## config.mk

```make
export PLATFORM = ihp-sg13g2
export DESIGN_NAME = uart_tx_flat
export DESIGN_NICKNAME = d
export VERILOG_FILES = /design/src/rtl/uart_tx_if.sv /design/src/rtl/uart_tx.sv /design/src/flat_wrapper.sv
export SDC_FILE = /design/constraint.sdc
export NUM_CORES = 1
export LEC_CHECK = 0
export BUFFER_PORTS_ARGS = -buffer_cell sg13g2_buf_4
export CORE_MARGIN = 25
export CORE_UTILIZATION = 40
export DETAILED_ROUTE_END_ITERATION = 10
export PLACE_DENSITY = 0.66
export SYNTH_ARGS = -nofsm -noshare
export SYNTH_HDL_FRONTEND = slang
export SYNTH_SLANG_ARGS = --single-unit
```

## constraint.sdc

```tcl
create_clock -name clk -period 4.2 [get_ports clk]
set_clock_uncertainty 0.15 [all_clocks]
set_input_delay 0.21 -clock clk [delete_from_list [all_inputs] [get_ports clk]]
set_output_delay 0.21 -clock clk [all_outputs]
set_load 0.005 [all_outputs]
```

## src/rtl/uart_tx_if.sv

```systemverilog
// Byte handshake and serial-line bundle between a byte producer and uart_tx.
interface uart_tx_if;
  logic       tx_valid;
  logic [7:0] data_in;
  logic       tx_ready;
  logic       tx;
  logic       tx_busy;
  logic       tx_done;

  modport master (
    output tx_valid, data_in,
    input  tx_ready, tx, tx_busy, tx_done
  );

  modport slave (
    input  tx_valid, data_in,
    output tx_ready, tx, tx_busy, tx_done
  );
endinterface

```

## src/rtl/uart_tx.sv

```systemverilog
// UART transmitter: 1-deep holding register feeding an 8N/E/O + 1/2-stop frame FSM.
// Assumes at least two clocks per bit (freq/baud_rate >= 2).
module uart_tx #(
  parameter int freq      = 100_000_000,
  parameter int baud_rate = 9600,
  parameter int parity    = 0,
  parameter int stop_bits = 1
) (
  input  logic     clk,
  input  logic     rst,
  uart_tx_if.slave bus
);

  localparam int BIT = freq / baud_rate;
  localparam int CW  = $clog2(BIT + 1);
  localparam logic [CW-1:0] CNT_LAST  = CW'(BIT - 1);
  localparam logic [CW-1:0] CNT_PRE   = CW'(BIT - 2);
  localparam logic [2:0]    STOP_LAST = 3'(stop_bits - 1);

  typedef enum logic [2:0] {IDLE, START, DATA, PARITY, STOP} state_t;

  state_t        state;
  logic [CW-1:0] cnt;
  logic [2:0]    idx;
  logic          hold_full;
  logic [7:0]    hold_data;
  logic [7:0]    shift;
  logic          par_bit;
  logic          tx_r;
  logic          busy_r;
  logic          done_r;

  logic bit_end;
  logic stop_end;
  logic load;
  logic accept;

  function automatic logic parity_of(input logic [7:0] d);
    return (^d) ^ (parity == 2);
  endfunction

  assign bit_end  = (cnt == CNT_LAST);
  assign stop_end = (state == STOP) && bit_end && (idx == STOP_LAST);
  assign load     = hold_full && ((state == IDLE) || stop_end);
  assign accept   = bus.tx_valid && !hold_full;

  assign bus.tx_ready = ~hold_full;
  assign bus.tx       = tx_r;
  assign bus.tx_busy  = busy_r;
  assign bus.tx_done  = done_r;

  always_ff @(posedge clk) begin
    if (!rst) begin
      state     <= IDLE;
      cnt       <= '0;
      idx       <= '0;
      hold_full <= 1'b0;
      tx_r      <= 1'b1;
      busy_r    <= 1'b0;
      done_r    <= 1'b0;
    end else begin
      done_r <= 1'b0;
      if (accept)
        hold_full <= 1'b1;
      else if (load)
        hold_full <= 1'b0;

      // A full holding register at IDLE or at the end of STOP starts the next frame at once.
      if (load) begin
        state  <= START;
        tx_r   <= 1'b0;
        busy_r <= 1'b1;
        cnt    <= '0;
        idx    <= '0;
      end else begin
        case (state)
          IDLE: begin
            tx_r   <= 1'b1;
            busy_r <= 1'b0;
          end
          START: begin
            if (bit_end) begin
              state <= DATA;
              tx_r  <= shift[0];
              cnt   <= '0;
              idx   <= '0;
            end else begin
              cnt <= cnt + 1'b1;
            end
          end
          DATA: begin
            if (bit_end) begin
              cnt <= '0;
              if (idx == 3'd7) begin
                idx <= '0;
                if (parity != 0) begin
                  state <= PARITY;
                  tx_r  <= par_bit;
                end else begin
                  state <= STOP;
                  tx_r  <= 1'b1;
                end
              end else begin
                idx  <= idx + 1'b1;
                tx_r <= shift[1];
              end
            end else begin
              cnt <= cnt + 1'b1;
            end
          end
          PARITY: begin
            if (bit_end) begin
              state <= STOP;
              tx_r  <= 1'b1;
              cnt   <= '0;
              idx   <= '0;
            end else begin
              cnt <= cnt + 1'b1;
            end
          end
          STOP: begin
            if (bit_end) begin
              cnt <= '0;
              if (idx == STOP_LAST) begin
                state  <= IDLE;
                tx_r   <= 1'b1;
                busy_r <= 1'b0;
              end else begin
                idx <= idx + 1'b1;
              end
            end else begin
              cnt <= cnt + 1'b1;
              // Raise done one clock early so it is registered on the final stop clock.
              if ((cnt == CNT_PRE) && (idx == STOP_LAST))
                done_r <= 1'b1;
            end
          end
          default: state <= IDLE;
        endcase
      end
    end
  end

  always_ff @(posedge clk) begin
    if (accept)
      hold_data <= bus.data_in;
    if (load) begin
      shift   <= hold_data;
      par_bit <= parity_of(hold_data);
    end else if ((state == DATA) && bit_end) begin
      shift <= shift >> 1;
    end
  end

endmodule

```

## src/flat_wrapper.sv

```systemverilog
// flat-port wrapper written by rule: the top's interface ports become plain ports
module uart_tx_flat 
#(
  parameter int freq      = 100_000_000,
  parameter int baud_rate = 9600,
  parameter int parity    = 0,
  parameter int stop_bits = 1
)
  (clk, rst, bus_tx_valid, bus_data_in, bus_tx_ready, bus_tx, bus_tx_busy, bus_tx_done);
  uart_tx_if bus_i ();
  input  logic clk;
  input  logic rst;
  input wire logic [$bits(bus_i.tx_valid)-1:0] bus_tx_valid;
  input wire logic [$bits(bus_i.data_in)-1:0] bus_data_in;
  output wire logic [$bits(bus_i.tx_ready)-1:0] bus_tx_ready;
  output wire logic [$bits(bus_i.tx)-1:0] bus_tx;
  output wire logic [$bits(bus_i.tx_busy)-1:0] bus_tx_busy;
  output wire logic [$bits(bus_i.tx_done)-1:0] bus_tx_done;
  assign bus_i.tx_valid = bus_tx_valid;
  assign bus_i.data_in = bus_data_in;
  assign bus_tx_ready = bus_i.tx_ready;
  assign bus_tx = bus_i.tx;
  assign bus_tx_busy = bus_i.tx_busy;
  assign bus_tx_done = bus_i.tx_done;
  uart_tx #(.freq(freq), .baud_rate(baud_rate), .parity(parity), .stop_bits(stop_bits)) u_core (.clk(clk), .rst(rst), .bus(bus_i));
endmodule
```

### Word level (Yosys, flattened, before mapping)

Index checks and enable logic that the tools add are counted.
W data, S select, Z words.

* register bits: 40
* input port bits: 11
* output and inout bits: 4
* word-level logic and storage cells: 94

* add/sub/neg operators: 2
* equal/unequal tests: 22
* mux-type cells: 32
* bitwise logic cells: 4
* reduce and logical (&&, ||, !) cells: 24

Operators by type and width (number)
* $mux W3: 11
* $eq A14 B14 Y1 const B: 2
* $mux W8: 2
* $ne A3 B1 Y1 const B: 5
* $pmux W3 S5: 1
* $add A14 B1 Y14 const B: 1
* $mux W1: 14
* $mux W14: 1
* $ne A2 B1 Y1 const B: 7
* $reduce_and A7 Y1: 2
* $pmux W3 S3: 1
* $reduce_or A4 Y1: 2
* $eq A3 B2 Y1 const B: 2
* $eq A3 B3 Y1 const B: 2
* $logic_and A1 B1 Y1: 6
* $logic_not A3 Y1: 2
* $reduce_and A6 Y1: 1
* $reduce_bool A3 Y1: 2
* $reduce_bool A6 Y1: 1
* $pmux W1 S5: 1
* $reduce_and A5 Y1: 1
* $ne A2 B2 Y1 const B: 2
* $not A1 Y1: 4
* $reduce_bool A2 Y1: 2
* other kinds (8): 9

### Depth between registers and ports, before layout

Gate-level depths: netlist of run 1.

* word-level depth: 7
* mapped depth: 8
* gate-level depth less buffers: 6

### Worst setup path before layout of run 1

No wires, ideal clock.

* path kind: flip-flop to flip-flop
* from: register u_core.cnt[9]
* to: register u_core.shift[1]
* setup time: 0.122 ns
* data arrival time: 1.192 ns
* data required time: 3.928 ns
* setup slack: 2.736 ns
* cell stages (with the launch flop): 9
* buffers on the path: 2
* period minus slack after synthesis: 1.464 ns
* path through: dfrbpq_1 or2_1 nor4_2 and3_1 buf_8 nand3_1 buf_4 mux2_1 mux2_1

* word-level cells in the longest chain between the ends: 6
* elaborated cells on any way between the ends: 8
* classes of those cells: 1 x eq/ne; 1 x mux; 6 x reduce/logical

RTL lines
* start: declaration: line uart_tx.sv:23 `logic [CW-1:0] cnt;`
* start signal: assignment: line uart_tx.sv:88 `cnt <= cnt + 1'b1;`
* start signal: assignment: line uart_tx.sv:108 `cnt <= cnt + 1'b1;`
* start signal: assignment: line uart_tx.sv:118 `cnt <= cnt + 1'b1;`
* $eq A14 B14 Y1 *: line uart_tx.sv:42 `assign bit_end = (cnt == CNT_LAST);`
* $logic_and A1 B1 Y1 (2 in a row): line uart_tx.sv:43 `assign stop_end = (state == STOP) && bit_end && (idx == STOP_LAST);`
* $logic_or A1 B1 Y1: line uart_tx.sv:44 `assign load = hold_full && ((state == IDLE) || stop_end);`
* $logic_and A1 B1 Y1: line uart_tx.sv:44
* $mux W8 or $reduce_bool A2 Y1 (tied branches)
* end signal: assignment: line uart_tx.sv:148 `shift <= hold_data;`
* end signal: assignment: line uart_tx.sv:151 `shift <= shift >> 1;`
* end: declaration: line uart_tx.sv:27 `logic [7:0] shift;`

Mark *: on every way between the ends. The rest lies on a longest branch, timed or not.
A chain may end at the register's enable or synchronous reset.

### Final worst setup path of run 1

* from: register u_core.cnt[12]
* to: register u_core.shift[5]

The elaborated chain is that of the path after synthesis.

==> results of run 1 <==
logic make-up after synthesis:
kind of cell,count (synthesis),share of synthesized area
compound gates,26,0.0674
xor+xnor,13,0.0512
simple gates,80,0.206
other cells,1,0.00197
mux,19,0.0935
buf+inv,21,0.0482
flops,40,0.532
critical path, cell delays in order (launching register included):
cell and delay (ns):
dfrbpq_1 0.20, nand2b_1 0.11, nor4_2 0.29, and3_1 0.20, nand3_1 0.35, mux2_1 0.22
mux2_1 0.12
power groups by stage:
stage | Combinational, mW | Sequential, mW | Clock (mW)
after floorplan | 0.0552 | 0.582 | 0
after detailed placement | 0.0728 | 0.587 | 0
final | 0.0746 | 0.581 | 0.157
after global routing | 0.0835 | 0.584 | 0.178
after CTS | 0.0744 | 0.581 | 0.162
after global placement | 0.0716 | 0.586 | 0
synthesized netlist by cell type, drive strengths merged:
cell,count,area [sq um]
nor2,18,131
nand2b,5,50.8
dfrbpq,40,1960
buf,10,118
nor2b,2,18.1
or3,1,12.7
nand2,12,87.1
a21oi,13,118
inv,11,59.9
a221oi,1,14.5
tiehi,1,7.26
nor4,2,32.7
or2,1,9.07
a22oi,2,21.7
nand4,8,87.1
nor3,8,79.8
and3,4,50.8
a21o,1,12.7
and4,4,58.1
mux2,19,345
nand3b,2,25.4
and2,3,27.2
xor2,9,131
xnor2,4,58.1
o21ai,9,81.6
nand3,10,90.7
worst max-delay path by stage:
stage / from / end / slack [ns] / cells after the start
floorplan: u_core.cnt[9]$_SDFFE_PP0P_ / u_core.shift[1]$_DFFE_PP_ / 2.74 / 8
global placement: u_core.cnt[9]$_SDFFE_PP0P_ / u_core.cnt[2]$_SDFFE_PP0P_ / 2.49 / 7
detailed placement: u_core.cnt[12]$_SDFFE_PP0P_ / u_core.cnt[3]$_SDFFE_PP0P_ / 2.43 / 7
CTS: u_core.cnt[12]$_SDFFE_PP0P_ / u_core.cnt[3]$_SDFFE_PP0P_ / 2.42 / 7
global route: u_core.cnt[12]$_SDFFE_PP0P_ / u_core.cnt[1]$_SDFFE_PP0P_ / 2.26 / 7
finish: u_core.cnt[12]$_SDFFE_PP0P_ / u_core.shift[5]$_DFFE_PP_ / 2.43 / 6
metal layers:
layer | vias to the layer above | part of all wire
Metal1 | 810 | -
Metal2 | 609 | 0.57
Metal3 | 8 | 0.42
Metal4 | 0 | 0.0049
Metal5 | - | 0
layout make-up:
type | count | area [sq um]
Tie cell | 40 | 290
Timing Repair Buffer | 24 | 294
Inverter | 11 | 59.9
Clock buffer | 9 | 131
Fill cell | 525 | 4750
Sequential cell | 40 | 1960
Multi-Input combinational cell | 138 | 1540
state kept, by name (all words and copies together) (netlist names):
signal	cells
u_core.bus.tx	1
u_core.cnt	14
u_core.shift	8
u_core.idx	3
u_core.hold_data	8
u_core.bus.tx_busy	1
u_core.hold_full	1
u_core.state	3
u_core.bus.tx_done	1
cells in the final DEF (no fill, tap or decap), types with 3 or more instances in the layout:
master    count
dfrbpq_1     40
nand4_1       8
nand2_1      12
nand2b_1      4
o21ai_1       9
xor2_1        9
mux2_1       19
buf_4        23
and4_1        4
and2_1        3
nor2_1       18
a21oi_1      13
tiehi        40
nor3_1        7
buf_1         8
xnor2_1       4
nand3_1      10
inv_1        11
and3_1        4
==> results_dict.tcl, run 1 <==
set metrics [dict create \
    ys_seq_area_frac 0.532 \
    setup_violations 0 \
    io_buffers 14 \
    ys_ff_latch 40 \
    grt_use_total 0.0366 \
    die_h_microns 146 \
    r2r_end "u_core.shift[5]$_DFFE_PP_" \
    use_metal3 0.0578 \
    antenna_found_initial 0 \
    outcome "complete, no violations" \
    min_delay_path_depth 2 \
    r2r-start "u_core.cnt[12]$_SDFFE_PP0P_" \
    cts_buffers 9 \
    gp_congestion 0.461 \
    finalInstanceArea_sq_um 4280 \
    ios 15 \
    rows 25 \
    clk_transition_reported_paths_ns 0.04 \
    drv_slew 0 \
    switchingPower_mw 0.124 \
    hold_path.class "in -> reg" \
    use_metal4 0 \
    cts_hold_buf 1 \
    swShare 0.153 \
    tap_cells 0 \
    p_total_mw 0.812 \
    cts_resized 0 \
    ir_drop_mv 0.691 \
    htreeDepth 3 \
    post-cts-setup-buffers 0 \
    setup-tns-final_ns 0 \
    wire_per_inst_microns 20.3 \
    final_nets 275 \
    grt_max_degree 9 \
    vias_per_cell 5.45 \
    holdPathEnd "u_core.hold_data[4]$_DFFE_PP_" \
    maxCapViolations 0 \
    area_growth_pct 16.0 \
    firstDrtPassIters 4 \
    r2r_cells 6 \
    synth.cell_area_sq_um 3690 \
    clock_sinks 40 \
    period_share 0.421 \
    diodes 0 \
    rsz0062_at_grt "no" \
    core_sq_um 9030 \
    clockPowerShare 0.193 \
    power.density_nw_per_um2 190 \
    metal2_usage 0.0927 \
    dp.cells 251 \
    busiest_layer "Metal2" \
    drtIter0Drc 45 \
    fmax_mhz 566 \
    cp.arrival_ns 1.73 \
    finalWorstSetupSlack_ns 2.43 \
    final_util 0.474 \
    overflow 0 \
    cts_tree "done" \
    vias 1427 \
    p_leak_nw 316 \
    synth_cell_types 32 \
    cp.required_ns 4.16 \
    slew_headroom 0.838 \
    die-width_microns 146 \
    combPwrFrac 0.092 \
    postRouteAntennaNets 0 \
    place_area_sq_um 4110 \
    hold_violations 0 \
    crit_path_start_kind "register" \
    path_class "reg -> reg" \
    min_from "bus_data_in[4]" \
    final.min_clock_period_ns 1.77 \
    cp_max_fo 8 \
    p_int_mw 0.688 \
    syn_inst 200 \
    dieArea_sq_um 21300 \
    drc 0 \
    yosys_warnings 1 \
    drt-total-wl_mm 5.31 \
    grt_pass1_vias 1502 \
    tightest_slew_ns 0.407 \
    cts_root_buf "buf_4" \
    fin_hold_ws_ns 0.0205 \
    drive_above_1_share 0.0992 \
    place_ws_ns 2.43 \
    wl_metal4_microns 26 \
    grt_pass1_wl_mm 8.81 \
    metal2_length_mm 3.04 \
    syn_area_per_cell_sq_um 18.4 \
    r2r_slack_ns 2.43 \
    finalNonFillerCells 262 \
    cts.path.max_buffers 2 \
    start_util 0.408 \
    metal3_length_mm 2.24 \
    cp-end-kind "register" \
    power_frac_seq 0.715 \
    hpwl_mm 4.12 \
    clkLatencyLatePin_ns 0.22 \
    drv_fanout 0 \
]
Power figures use the tool's default switching activity.
==> run 2, diff against run 1 <==
--- a/config.mk
+++ b/config.mk
@@ -9,7 +9,7 @@
 export CORE_MARGIN = 25
 export CORE_UTILIZATION = 40
 export DETAILED_ROUTE_END_ITERATION = 10
-export PLACE_DENSITY = 0.66
+export PLACE_DENSITY = 0.68
 export SYNTH_ARGS = -nofsm -noshare
 export SYNTH_HDL_FRONTEND = slang
 export SYNTH_SLANG_ARGS = --single-unit
==> constraint.sdc (replaced) <==
create_clock -name clk -period 1.51 [get_ports clk]
set_clock_uncertainty 0.15 [all_clocks]
set_input_delay 0.0755 -clock clk [delete_from_list [all_inputs] [get_ports clk]]
set_output_delay 0.0755 -clock clk [all_outputs]
set_load 0.005 [all_outputs]
==> run 2 against run 1 <==
Net effect: clock power increased to 2.9 times the previous value; via count increased by 11%; utilization rose by 4.0 points; routed wire length rose by 7.0%; non-clock buffer count is 33 higher; hold slack improved by 0.13 ns; register-to-register slack got worse by 2.3 ns; combinational power grew to 3.1 times the previous value; global-route usage up 0.20 points.
==> results_dict.tcl, run 2 (synthesized netlist as in run 1, its figures left out) <==
set metrics [dict create \
    outcome "complete, no violations" \
    htreeDepth 3 \
    slew_headroom 0.916 \
    io_buffers 14 \
    cts.path.max_buffers 2 \
    tightest_slew_ns 0.211 \
    vias 1588 \
    layout_commonest_cell "tiehi" \
    crit_path_start_kind "register" \
    fmax_mhz 713 \
    regMostFlops "u_core.cnt" \
    combPwrFrac 0.100 \
    period_share 0.929 \
    overflow 0 \
    clockPowerShare 0.196 \
    antenna_found_initial 0 \
    diodes 0 \
    drv_slew 0 \
    start_util 0.408 \
    cts_buffers 9 \
    cp_cell_sequence "nor3_1, and3_1, and4_1, o21ai_1, buf_4, mux2_1" \
    cp.required_ns 1.47 \
    vias_per_cell 5.38 \
    max_stage_delay_ns 0.20 \
    drive_above_1_share 0.146 \
    hold_path.class "reg -> reg" \
    grt_pass1_vias 1614 \
    mostFrequentLayoutCells "40 x tiehi, 33 x dfrbpq_1, 27 x buf_1, 24 x buf_4, 19 x mux2_1" \
    fin_hold_ws_ns 0.150 \
    r2r_slack_ns 0.11 \
    rsz0062_at_grt "yes" \
    clock_sinks 40 \
    wire_per_inst_microns 19.3 \
    grt_max_degree 9 \
    fillers 535 \
    cp.arrival_ns 1.36 \
    cts_root_buf "buf_4" \
    final_util 0.514 \
    tap_cells 0 \
    power.density_nw_per_um2 495 \
    gp_congestion 0.465 \
    path_class "reg -> reg" \
    grt_pass1_wl_mm 9.22 \
    drt-total-wl_mm 5.69 \
    p_int_mw 1.93 \
    core_sq_um 9030 \
    firstDrtPassIters 4 \
    hpwl_mm 4.17 \
    crit_slowest_cell "dfrbpq_1" \
    clk_transition_reported_paths_ns 0.05 \
    cts_tree "done" \
    largest_reg_flops 14 \
    switchingPower_mw 0.361 \
    drc 0 \
    largestRegisters "u_core.cnt (14), u_core.hold_data (8), u_core.shift (8)" \
    multi_input_area_sq_um 1550 \
    setup_violations 0 \
    ir_drop_mv 2.48 \
    register_area_sq_um 1970 \
    hold_violations 0 \
    power_frac_seq 0.704 \
    rows 25 \
    cp-end-kind "register" \
    setup-tns-final_ns 0 \
    p_leak_nw 293 \
    drtIter0Drc 67 \
    postRouteAntennaNets 0 \
    maxCapViolations 0 \
    clkLatencyLatePin_ns 0.23 \
    grt_use_total 0.0386 \
    drv_fanout 0 \
    final_nets 308 \
    ios 15 \
    final.min_clock_period_ns 1.40 \
    die-width_microns 146 \
    swShare 0.157 \
    dieArea_sq_um 21300 \
    area_growth_pct 25.8 \
    finalWorstSetupSlack_ns 0.108 \
    place_ws_ns 0.0784 \
    cp_max_fo 8 \
    die_h_microns 146 \
]
[run 2: path summary, 6_finish.rpt]
path,from,end,depth (start not counted)
min reg2reg,u_core.shift[7]$_SDFFCE_PN0P_,u_core.shift[7]$_SDFFCE_PN0P_,2
min,u_core.shift[7]$_SDFFCE_PN0P_,u_core.shift[7]$_SDFFCE_PN0P_,2
max reg2reg,u_core.idx[2]$_SDFFE_PP0P_,u_core.shift[3]$_DFFE_PP_,6
max,u_core.idx[2]$_SDFFE_PP0P_,u_core.shift[3]$_DFFE_PP_,6
[run 2: cell type report]
cell class | instances | area share
repair buffers | 57 | 0.137
clock buffers | 9 | 0.0282
multi-input cells | 138 | 0.334
flip-flops and latches | 40 | 0.425
tie cells | 40 | 0.0626
inverters | 11 | 0.0129
[run 2: per-stage QoR]
| step | total power [mW] | cells | area [sq um] |
|---|---|---|---|
| finish | 2.29 | 295 | 4640 |
| global route | 2.39 | 295 | 4640 |
| CTS | 2.31 | 282 | 4510 |
| detailed placement | 1.84 | 263 | 4210 |
| global placement | 1.83 | 263 | 4210 |
| floorplan | 1.77 | 239 | 3970 |
[run 2: what timing repair did]
item	4_1_cts	5_1_grt
hold buffers	10	0
setup buffers	0	13
endpoints found under the hold margin	12	0
setup endpoints to repair	0	21
resized for setup	0	14
[run 2: layer usage]
layer   vias up  global-route usage  routed length, microns
Metal1      876                   -                       -
Metal2      684              0.0993                    3050
Metal3       26              0.0596                    2420
Metal4        2                   0                     195
Metal5        -                   0                      25
[run 2: power groups by stage]
stage               combinational, mW  sequential, mW  clock (mW)
CTS                             0.224            1.61       0.473
floorplan                       0.154            1.62           0
global route                    0.252            1.62       0.520
detailed placement              0.206            1.63           0
global placement                0.203            1.63           0
finish                          0.230            1.61       0.450
[run 2: critical path, delay by kind of cell, from the launching register on]
kind,cells,cell delay (ns)
compound gates,1,0.12
buf+inv,1,0.13
flops,1,0.20
mux,1,0.14
simple gates,3,0.54
==> run 3, diff against run 2 <==
==> constraint.sdc (replaced) <==
create_clock -name clk -period 1.51 [get_ports clk]
set_clock_uncertainty 0.15 [all_clocks]
set_input_delay 0.2265 -clock clk [delete_from_list [all_inputs] [get_ports clk]]
set_output_delay 0.2265 -clock clk [all_outputs]
set_load 0.005 [all_outputs]
==> run 3 against run 2 <==
Net effect: setup slack gained 0.00088 ns; maximum frequency is essentially flat; die area is the same; sequential power is essentially flat; sequential cell count is the same; power shrank 0.74%; count of clock-buffer cells in the layout is the same; sequential share of layout area grew 1.6 points; cell area shrank 3.5%; global-route usage shrank 0.056 points.
==> results_dict.tcl, run 3 (synthesized netlist as in run 1, its figures left out) <==
set metrics [dict create \
    mostFrequentLayoutCells "40 x tiehi, 33 x dfrbpq_1, 27 x buf_1, 24 x buf_4, 19 x mux2_1" \
    cp_cell_sequence "nor3_1, and3_1, and4_1, o21ai_1, buf_4, mux2_1" \
    use_metal4 0 \
    ir_drop_mv 2.34 \
    grt_pass1_vias 1587 \
    maxCapViolations 0 \
    crit_path_start_kind "register" \
    final_nets 298 \
    tap_cells 0 \
    outcome "complete, no violations" \
    final_util 0.496 \
    drive_above_1_share 0.151 \
    ios 15 \
    period_share 0.928 \
    place_ws_ns 0.0784 \
    start_util 0.408 \
    vias_per_cell 5.39 \
    power_frac_seq 0.709 \
    core_sq_um 9030 \
    layout_commonest_cell "tiehi" \
    largest_reg_flops 14 \
    drc 0 \
    cp_max_fo 8 \
    antenna_found_initial 0 \
    use_metal3 0.0598 \
    cp.arrival_ns 1.36 \
    combPwrFrac 0.094 \
    cts.path.max_buffers 2 \
    drt-total-wl_mm 5.60 \
    tightest_slew_ns 0.216 \
    drtIter0Drc 59 \
    cp.required_ns 1.47 \
    fillers 548 \
    io_buffers 14 \
    htreeDepth 3 \
    grt_max_degree 9 \
    crit_slowest_cell "dfrbpq_1" \
    overflow 0 \
    drv_fanout 0 \
    firstDrtPassIters 4 \
    diodes 0 \
    grt_use_total 0.0380 \
    swShare 0.157 \
    p_leak_nw 300 \
    hpwl_mm 4.17 \
    r2r_cells 6 \
    clk_transition_reported_paths_ns 0.05 \
    dp.cells 263 \
    area_growth_pct 21.4 \
    dieArea_sq_um 21300 \
    finalWorstSetupSlack_ns 0.109 \
    final.min_clock_period_ns 1.40 \
    cts_buffers 9 \
    finalNonFillerCells 285 \
    wire_per_inst_microns 19.7 \
    clockPowerShare 0.198 \
    gp_congestion 0.465 \
    hold_path.class "in -> reg" \
    cts_root_buf "buf_4" \
    drv_slew 0 \
    largestRegisters "u_core.cnt (14), u_core.hold_data (8), u_core.shift (8)" \
    vias 1536 \
    grt_pass1_wl_mm 9.05 \
    rows 25 \
    cts_hold_buf 0 \
    fmax_mhz 714 \
    setup_violations 0 \
    min_delay_path_depth 3 \
    clock_sinks 40 \
    postRouteAntennaNets 0 \
    hold_violations 0 \
    die_h_microns 146 \
    rsz0062_at_grt "yes" \
    p_int_mw 1.92 \
    path_class "reg -> reg" \
    metal2_usage 0.0965 \
    power.density_nw_per_um2 509 \
    clkLatencyLatePin_ns 0.23 \
    max_stage_delay_ns 0.20 \
    busiest_layer "Metal2" \
    switchingPower_mw 0.358 \
    regMostFlops "u_core.cnt" \
    die-width_microns 146 \
    slew_headroom 0.914 \
    cp-end-kind "register" \
    cts_tree "done" \
]
[run 3: cell count changes in the layout (fill, tap and decap cells not counted), sizes merged]
cell | previous run | this run
dlygate4sd3 | 10 | 0
[run 3: layer usage]
| layer | wire length [microns] | part of all wire |
|---|---|---|
| Metal5 | 25 | 0.0045 |
| Metal4 | 118 | 0.021 |
| Metal3 | 2400 | 0.43 |
| Metal2 | 3060 | 0.55 |
[run 3: worst max-delay path: cells and delay by family (launching register included)]
| kind | cells | cell delay (ns) |
|---|---|---|
| simple gates | 3 | 0.54 |
| flops | 1 | 0.20 |
| mux | 1 | 0.14 |
| buf+inv | 1 | 0.13 |
| compound gates | 1 | 0.12 |
[run 3: final timing paths]
path | start | endpoint | slack [ns]
worst max-delay path | u_core.idx[2]$_SDFFE_PP0P_ | u_core.shift[3]$_DFFE_PP_ | 0.11
worst min-delay path | bus_data_in[7] | u_core.hold_data[7]$_DFFE_PP_ | 0.02
worst min register to register | u_core.shift[7]$_SDFFCE_PN0P_ | u_core.shift[7]$_SDFFCE_PN0P_ | 0.15
worst max register to register | u_core.idx[2]$_SDFFE_PP0P_ | u_core.shift[3]$_DFFE_PP_ | 0.11
[run 3: stage by stage]
step | total power, mW | hold WS, ns | TNS, ns | instance area (sq um)
after floorplan | 1.77 | 0.116 | 0 | 3970
after global placement | 1.83 | 0.129 | 0 | 4210
after detailed placement | 1.84 | 0.143 | 0 | 4210
after CTS | 2.29 | 0.00638 | 0 | 4340
after global routing | 2.38 | 0.00491 | -0.00817 | 4470
final | 2.28 | 0.0233 | 0 | 4470
[run 3: timing repair]
item                                    4_1_cts  5_1_grt
setup buffers                                 0       13
endpoints found under the setup margin        0       21
gates resized for setup                       0       14
[run 3: power groups by stage]
| stage | registers (mW) | logic, mW | clock network, mW |
|---|---|---|---|
| final | 1.61 | 0.213 | 0.450 |
| after detailed placement | 1.63 | 0.206 | 0 |
| after floorplan | 1.62 | 0.154 | 0 |
| after global placement | 1.63 | 0.203 | 0 |
| after CTS | 1.61 | 0.207 | 0.473 |
| after global routing | 1.62 | 0.235 | 0.520 |
[run 3: layout make-up]
class                   instances  area [sq um]  area share
inverters                      11          59.9      0.0134
tie cells                      40           290      0.0649
flip-flops and latches         40          1970       0.441
clock buffers                   9           131      0.0292
multi-input cells             138          1550       0.346
repair buffers                 47           474       0.106
